## src/rtl/imem_port_arbiter.sv

```systemverilog
// imem_port_arbiter: shares one single-port instruction memory between IF fetch and the loader.
// Optional exclusive loader lock is enabled by defining IMEM_ARB_LOCK_EN.
module imem_port_arbiter #(
  parameter int MEM_BYTES = 128,
  parameter int MAX_WAIT  = 4
) (
  input  logic        clk,
  input  logic        rst_n,
  input  logic        fetch_req,
  input  logic [31:0] fetch_addr,
  output logic        fetch_gnt,
  output logic        fetch_valid,
  output logic [31:0] fetch_data,
  output logic        fetch_err,
  input  logic        ld_req,
  input  logic [31:0] ld_addr,
  input  logic [31:0] ld_wdata,
  input  logic        ld_lock,
  output logic        ld_gnt,
  output logic        ld_done,
  output logic        mem_en,
  output logic        mem_we,
  output logic [31:0] mem_addr,
  output logic [31:0] mem_wdata,
  input  logic [31:0] mem_rdata
);
  localparam int          CW        = $clog2(MAX_WAIT + 1);
  localparam logic [31:0] LAST_WORD = 32'(MEM_BYTES - 4);

  logic [CW-1:0] r_wait_cnt;
  logic          r_mem_en, r_mem_we, r_ld_done;
  logic [31:0]   r_mem_addr, r_mem_wdata;
  logic          r_rd_pend, r_rd_err, r_fetch_valid, r_fetch_err;
  logic [31:0]   r_fetch_hold;
  logic          w_force_ld, w_lock, w_fetch_ok, w_ld_ok;

`ifdef IMEM_ARB_LOCK_EN
  assign w_lock = ld_lock && ld_req;
`else
  logic w_unused_lock;
  assign w_unused_lock = ld_lock;
  assign w_lock        = 1'b0;
`endif

  assign w_force_ld = ld_req && (r_wait_cnt == CW'(MAX_WAIT));
  assign w_fetch_ok = (fetch_addr[1:0] == 2'b00) && (fetch_addr <= LAST_WORD);
  assign w_ld_ok    = (ld_addr[1:0] == 2'b00) && (ld_addr <= LAST_WORD);

  // Loader wins when forced, locked, or fetch is idle; otherwise fetch has priority.
  assign ld_gnt    = rst_n && ld_req && (w_force_ld || w_lock || !fetch_req);
  assign fetch_gnt = rst_n && fetch_req && !(w_force_ld || w_lock);

  assign mem_en      = r_mem_en;
  assign mem_we      = r_mem_we;
  assign mem_addr    = r_mem_addr;
  assign mem_wdata   = r_mem_wdata;
  assign ld_done     = r_ld_done;
  assign fetch_valid = r_fetch_valid;
  assign fetch_err   = r_fetch_err;
  // Read data only exists during the response cycle, so it is passed through then and held after.
  assign fetch_data  = r_fetch_valid ? (r_fetch_err ? 32'h0 : mem_rdata) : r_fetch_hold;

  always_ff @(posedge clk or negedge rst_n) begin
    if (!rst_n) begin
      r_wait_cnt    <= '0;
      r_mem_en      <= 1'b0;
      r_mem_we      <= 1'b0;
      r_mem_addr    <= 32'h0;
      r_mem_wdata   <= 32'h0;
      r_ld_done     <= 1'b0;
      r_rd_pend     <= 1'b0;
      r_rd_err      <= 1'b0;
      r_fetch_valid <= 1'b0;
      r_fetch_err   <= 1'b0;
      r_fetch_hold  <= 32'h0;
    end else begin
      if (!ld_req || ld_gnt)
        r_wait_cnt <= '0;
      else if (r_wait_cnt != CW'(MAX_WAIT))
        r_wait_cnt <= r_wait_cnt + CW'(1);

      r_mem_en  <= (fetch_gnt && w_fetch_ok) || (ld_gnt && w_ld_ok);
      r_mem_we  <= ld_gnt;
      r_ld_done <= ld_gnt;
      if (fetch_gnt)
        r_mem_addr <= fetch_addr;
      else if (ld_gnt)
        r_mem_addr <= ld_addr;
      if (ld_gnt)
        r_mem_wdata <= ld_wdata;

      r_rd_pend     <= fetch_gnt;
      r_rd_err      <= fetch_gnt && !w_fetch_ok;
      r_fetch_valid <= r_rd_pend;
      r_fetch_err   <= r_rd_err;
      if (r_fetch_valid)
        r_fetch_hold <= fetch_data;
    end
  end
endmodule

```

## config.mk

```make
export PLATFORM = ihp-sg13g2
export DESIGN_NAME = imem_port_arbiter
export DESIGN_NICKNAME = d
export VERILOG_FILES = /design/src/rtl/imem_port_arbiter.sv
export SDC_FILE = /design/constraint.sdc
export NUM_CORES = 1
export LEC_CHECK = 0
export ABC_AREA = 0
export BUFFER_PORTS_ARGS = -buffer_cell sg13g2_buf_1
export CAP_MARGIN = 0
export CORE_UTILIZATION = 53
export CTS_BUF_LIST = sg13g2_buf_2
export DETAILED_ROUTE_END_ITERATION = 8
export GPL_ROUTABILITY_DRIVEN = 0
export PLACE_DENSITY = 0.93
export SLEW_MARGIN = 20
export SYNTH_ARGS = -nofsm -noshare
export SYNTH_HDL_FRONTEND = slang
export SYNTH_SLANG_ARGS = --single-unit
```

## constraint.sdc

```tcl
create_clock -name clk -period 2 [get_ports clk]
set_clock_uncertainty 0.2 [all_clocks]
set_input_delay 0 -clock clk [delete_from_list [all_inputs] [get_ports clk]]
set_output_delay 0 -clock clk [all_outputs]
set_load 0.02 [all_outputs]
```

==> results of run 1 <==
[per-stage QoR]
step	power, mW	hold WS, ps	TNS, ps
3_3_place_gp	4.06	-15.4	0
2_1_floorplan	3.75	-103	0
5_1_grt	5.21	2.10	-69.8
4_1_cts	4.88	-346	0
6_report	5.06	7.03	-58.6
3_5_place_dp	4.09	-15.5	0
[cell type report]
class / count / area share
timing repair buffer: 501 / 0.390
clock inverter: 7 / 0.00272
sequential: 105 / 0.367
inverter: 3 / 0.00116
clock buffer: 17 / 0.0110
multi-input combinational: 296 / 0.228
[critical path: cells and delay by family]
kind,cells,cell delay (ps)
buf+inv,5,1700
simple gates,2,270
compound gates,1,100
[placed cells by master (no fill, tap or decap), types with 2 or more instances in the layout]
cell type | synthesis | routed
a21o_1 | 64 | 64
and2_1 | 3 | 3
and4_1 | 2 | 2
buf_1 | 16 | 296
buf_2 | 16 | 19
dfrbpq_1 | 105 | 105
dlygate4sd3_1 | 0 | 202
inv_1 | 3 | 10
mux2_1 | 32 | 32
nand2_1 | 33 | 33
nand2b_1 | 2 | 2
nand3_1 | 97 | 97
nand4_1 | 2 | 2
nor2b_1 | 34 | 33
nor3_1 | 4 | 4
nor4_1 | 12 | 12
o21ai_1 | 5 | 5
[synth_stat cells (all sizes together)]
cell type,n
nor2,1
nand4,2
a21o,64
mux2,32
buf,37
nor4,12
inv,3
nand2b,2
and2,3
a21oi,1
and4,2
nand3b,1
and3,1
xnor2,1
dfrbpq,105
o21ai,5
nand2,34
nor2b,34
nand3,97
nor3,4
[state kept, by name, indices dropped and copies added, names as in the netlist]
signal / flops
mem_we: 1
fetch_err: 1
r_fetch_hold: 32
mem_en: 1
r_wait_cnt: 3
fetch_valid: 1
mem_addr: 32
r_rd_err: 1
r_rd_pend: 1
mem_wdata: 32
[final timing paths]
| path | cells after the start | endpoint | slack [ps] | from |
|---|---|---|---|---|
| max | 8 | mem_en | -60 | fetch_addr[11] |
| min | 0 | fetch_valid | 7 | r_rd_pend |
| max reg2reg | 8 | mem_addr[0] | 150 | r_wait_cnt[1] |
| min reg2reg | 0 | fetch_valid | 7 | r_rd_pend |
| max in group asynchronous | 5 | mem_addr[17] | 590 | rst_n |
| min in group asynchronous | 2 | r_fetch_hold[22] | 140 | rst_n |
[cells by family after synthesis]
logic type	Yosys count	synth area share
buf+inv	40	0.0514
mux	32	0.0660
xor+xnor	1	0.00165
simple gates	193	0.197
compound gates	70	0.0986
flops	105	0.585
[power by group]
group	switching (mW)	total, mW	internal, mW
clock	0.460	0.638	0.178
sequential	0.103	3.25	3.15
combinational	0.566	1.16	0.597
total	1.13	5.06	3.93
[repair_timing]
| item | CTS | global route |
|---|---|---|
| setup buffers | 0 | 5 |
| endpoints found under the hold margin | 108 | 56 |
| setup endpoints to repair | 0 | 15 |
| resized for setup | 0 | 1 |
| hold buffers | 146 | 56 |
[routing by layer]
layer / GRT usage / up-vias / part of all wire
Metal2: 0.369 / 2851 / 0.52
Metal4: 0.0225 / 8 / 0.11
Metal3: 0.176 / 439 / 0.37
Metal5: 0 / - / 0.00072
Metal1: - / 2608 / -
==> summary.md, run 1 <==
| Metric | Value |
|---|---|
| Per-cell routed wire length | around 33 um |
| Synthesized cell area | between 8000 and 9000 um^2 |
| Slew at the pin with the worst max-slew slack | 278 ps |
| Port bufs | approximately 230 |
| Post-Place Cells | 698 |
| Min Tclk post-route | 2060 ps |
| Post-Syn Nets | 574 |
| Total gr overflow | 0 |
| Vias in the first global route | 5,405 |
| DRC Markers | 0 |
| Clock transition at the registers of the reported paths | 70 ps |
| Largest net degree at the start of global routing | 17 |
| Routed vias/inst | 6.36 |
| Chip Width | 164 um |
| Final setup fails | 1 |
| Skew-Pair Late Insertion Delay | 330 ps |
| Final WS setup | -58.6 ps |
| CTS Buf Count | 17 |
| Design area | 14,000 um^2 |
| CTS tree | done |
| Synth area leaders | dfrbpq_1, nand3_1, a21o_1 |
| Failing checks | max-fanout violations, negative setup slack |
| Placed cell area | about 10,000 um^2 |
| Worst relative slew slack | 0.889 |
| Number of max-fanout violations in the final report | 1 |
| N_diodes | 0 |
| First drt pass iteration count | 5 |
| Synth cell types | 25 |
| Power density cells | 360 nW/um^2 |
| Crit path launch type | primary input |
| Dpl ws | 448 ps |
| Metal3 routed WL | 11.3 mm |
| Clock root cell | buf_2 |
| Area growth syn-to-layout | 59.6% |
| Vias | 5,906 |
| WP data arrival | 2080 ps |
| Ys Warns | 1 |
| Fin nets | 1,057 |
| First-pass GRT wire length | 39.9 mm |
| Setup Crit Path Kind | in2reg |
| CTS sink count | 105 |
| Avg Inst Size Synth | between 15 and 20 um^2 |
| Number of H-tree levels | 4 |
| Worst setup EP type | register |
| F_max | 486 MHz |
| Max_cap viols | 0 |
| Core Area | 16,000 um^2 |
| N_taps | 0 |
| Post-synth top area cell | dfrbpq_1 |
| CP Max Fanout | 2 |
| Crit-path cells | dlygate4sd3_1 -> buf_1 -> nor4_1 -> dlygate4sd3_1 -> nand4_1 -> dlygate4sd3_1 -> o21ai_1 -> dlygate4sd3_1 |
| Dpl hpwl | 17.1 mm |
| Cells after Synth | 441 |
| Clock Path Buffers | 2 |
| Metal2 Wirelength | 16.0 mm |
| CP most frequent cell | dlygate4sd3_1 |
| Slowest Stage Delay on Critical Path | 470 ps |
| Required @ worst endpoint | 2020 ps |
| Status | complete, but fails checks |
| Die Height | 164 um |
| Post-route clock period utilization | 1.03 |
| Crit path max-delay cell type | dlygate4sd3_1 |
| Final Hold Fails | 0 |
| Synthesis-stage register bit count | 105 |
| Share of layout cells above drive strength 1 | 0.0237 |
| Initial DRC count | approximately 600 |
| Final core utilization | 0.878 |
| I/O pin cnt | 236 |
| Static Leak | between 200 and 300 nW |
| FF+latch area | between 5000 and 6000 um^2 |
| Site row count | 33 |
| Fillcell total | between 400 and 500 |
| Die ar. | 26,800 um^2 |
| Gr usage total | 0.136 |
| Metal4 wire length | 3.43 mm |
| VDD IR-drop max | approximately 4.4 mV |
| Sequential-to-total area share from yosys stat | 0.585 |
| Worst hold path type | reg2reg |
| Initial Util | 0.550 |
| Post-route ant nets | 0 |
| WL final | 30.8 mm |
| Top cell type's share of synthesized area | 0.585 |
| Slew Limit Fails | 0 |
| Non-filler instance count after layout | 929 |
| Initial antenna violation count | 0 |
| Multi-input gate area | about 3200 um^2 |
(Power assumes the default switching activity.)
==> run 2: changes to the inputs <==
- CORE_MARGIN: unset -> 20
==> summary.md, run 2 (synthesis results as in run 1) <==
| Metric | Value |
|---|---|
| Status | complete, but fails checks (unchanged) |
| Failing checks | max-fanout violations (was max-fanout violations, negative setup slack) |
| DRC Markers | 0 (unchanged) |
| Crit-path cells | dlygate4sd3_1 -> buf_1 -> and2_1 -> buf_1 -> buf_1 -> nand3_1 -> dlygate4sd3_1 -> nand3_1 -> dlygate4sd3_1 (was dlygate4sd3_1 -> buf_1 -> nor4_1 -> dlygate4sd3_1 -> nand4_1 -> dlygate4sd3_1 -> o21ai_1 -> dlygate4sd3_1) |
| Metal3 routed WL | 11.8 mm (was 11.3 mm) |
| Core Area | 16,000 um^2 (about the same) |
| Clock transition at the registers of the reported paths | 90 ps (was 70 ps) |
| Setup Crit Path Kind | in2reg (unchanged) |
| Worst setup EP type | register (unchanged) |
| Number of max-fanout violations in the final report | 1 (unchanged) |
| I/O pin cnt | 236 (unchanged) |
| Slew Limit Fails | 0 (unchanged) |
| Metal2 Wirelength | 16.1 mm (was 16.0 mm) |
| Worst hold path type | reg2reg (unchanged) |
| Top layer in use | Metal5 (unchanged) |
| Min Tclk post-route | 1930 ps (was 2060 ps) |
| Number of H-tree levels | 4 (unchanged) |
| Final setup fails | 0 (was 1) |
| Flop-to-flop setup slack | 70 ps (was 150 ps) |
| Vias | 5,911 (was 5,906) |
| Cells on Worst Hold Path | 0 (unchanged) |
| Design area | 13,900 um^2 (was 14,000 um^2) |
| Largest net degree at the start of global routing | 17 (unchanged) |
| Fillcell total | 432 (was 427) |
| Max_cap viols | 0 (unchanged) |
| First-pass GRT wire length | 40.7 mm (was 39.9 mm) |
| Crit path launch type | primary input (unchanged) |
| Routed vias/inst | 6.43 (was 6.36) |
| Initial Util | 0.548 (was 0.550) |
| Post-route clock period utilization | 0.967 (was 1.03) |
| WP data arrival | 1970 ps (was 2080 ps) |
| Required @ worst endpoint | 2040 ps (was 2020 ps) |
| Slowest Stage Delay on Critical Path | 420 ps (was 470 ps) |
| Static Leak | 291 nW (was 278 nW) |
| Gr usage total | 0.128 (was 0.136) |
| Worst Hold End | fetch_err (was fetch_valid) |
| Final Hold Fails | 0 (unchanged) |
| Slew at the pin with the worst max-slew slack | 295 ps (was 278 ps) |
| Dpl hpwl | 18.2 mm (was 17.1 mm) |
| Port bufs | 234 (unchanged) |
| First drt pass iteration count | 5 (unchanged) |
| Most frequent cells in the layout | buf_1, dlygate4sd3_1, dfrbpq_1 (unchanged) |
| Site row count | 33 (unchanged) |
| Die ar. | 28,500 um^2 (was 26,800 um^2) |
| F_max | 517 MHz (was 486 MHz) |
| Die Height | 169 um (was 164 um) |
| Skew-Pair Late Insertion Delay | 350 ps (was 330 ps) |
| Fin nets | 1,047 (was 1,057) |
| Power density cells | 362 nW/um^2 (was 360 nW/um^2) |
| Hold slack | 3.21 ps (was 7.03 ps) |
| Post-route ant nets | 0 (unchanged) |
| Clock root cell | buf_2 (unchanged) |
| R2R Path End | mem_addr[0] (unchanged) |
| Vias in the first global route | 5,333 (was 5,405) |
| R2R Path Start | r_wait_cnt[1] (unchanged) |
| Final core utilization | 0.866 (was 0.878) |
| Share of layout cells above drive strength 1 | 0.0261 (was 0.0237) |
| Chip Width | 169 um (was 164 um) |
| CTS tree | done (unchanged) |
| Hold path start | r_rd_err (was r_rd_pend) |
| Total gr overflow | 0 (unchanged) |
| WL final | 31.2 mm (was 30.8 mm) |
| Power Total | 5.03 mW (was 5.06 mW) |
| VDD IR-drop max | 5.31 mV (was 4.40 mV) |
| Per-cell routed wire length | 33.9 um (was 33.1 um) |
| Placed cell area | 10,500 um^2 (about the same) |
| Metal4 wire length | 3.24 mm (was 3.43 mm) |
| CP Max Fanout | 8 (was 2) |
| N_taps | 0 (unchanged) |
| Worst relative slew slack | 0.882 (was 0.889) |
| Initial DRC count | 519 (was 584) |
| Crit path max-delay cell type | dlygate4sd3_1 (unchanged) |
| N_diodes | 0 (unchanged) |
| CTS sink count | 105 (unchanged) |
| Clock Path Buffers | 2 (unchanged) |
| R2R depth | 7 (was 8) |
| Initial antenna violation count | 0 (unchanged) |
| TNS Setup | 0 ps (was -58.6 ps) |
| Commonest non-fill, non-tap cell in the layout | buf_1 (unchanged) |
| Area growth syn-to-layout | 58.0% (was 59.6%) |
| CTS Buf Count | 17 (unchanged) |
run 2: cell count changes in the layout (fill, tap and decap cells not counted), sizes merged:
cell         before  now
dlygate4sd3     202  195
buf             316  313
run 2: metrics by stage:
| stage | worst slack [ps] | cells |
|---|---|---|
| after detailed placement | 465 | 697 |
| after global placement | 562 | 697 |
| after floorplan | 848 | 441 |
| after global routing | -29.4 | 919 |
| final | 66.6 | 919 |
| after CTS | 68.5 | 867 |
run 2: routing by layer:
layer / up-vias / global-route usage
Metal1: 2588 / -
Metal2: 2818 / 0.353
Metal3: 493 / 0.172
Metal4: 12 / 0.0124
Metal5: - / 0
run 2: final cells by class:
type                    count  area (um^2)  share of cell area
clock inverters             7         38.1             0.00274
clock buffers              17          154              0.0111
inverters                   3         16.3             0.00118
multi-input cells         296         3200               0.230
flip-flops and latches    105         5150               0.370
repair buffers            491         5340               0.384
run 2: repair_timing:
action | 4_1_cts | 5_1_grt
setup buffers | 0 | 3
hold buffers | 146 | 49
gates resized for setup | 0 | 3
hold endpoints to repair | 116 | 57
setup endpoints to repair | 0 | 27
run 2: report_power, final:
part	switching, mW	internal [mW]	total [mW]
Clock	0.457	0.178	0.635
Sequential	0.0991	3.15	3.25
Combinational	0.568	0.580	1.15
Total	1.12	3.91	5.03
run 2: worst max-delay path, delay by kind of cell:
kind                   cells  cell delay, ps
and+or+nand+nor            3             320
buffers and inverters      6            1650
run 2: worst max path at each step:
| stage | start | to | slack [ps] |
|---|---|---|---|
| final | ld_req | mem_addr[0] | 70 |
| after global routing | fetch_valid | fetch_data[2] | -30 |
| after CTS | r_wait_cnt[1] | mem_addr[13] | 70 |
| after detailed placement | r_wait_cnt[1] | mem_addr[13] | 460 |
| after global placement | r_wait_cnt[1] | mem_addr[24] | 560 |
| after floorplan | r_wait_cnt[1] | mem_wdata[10] | 850 |
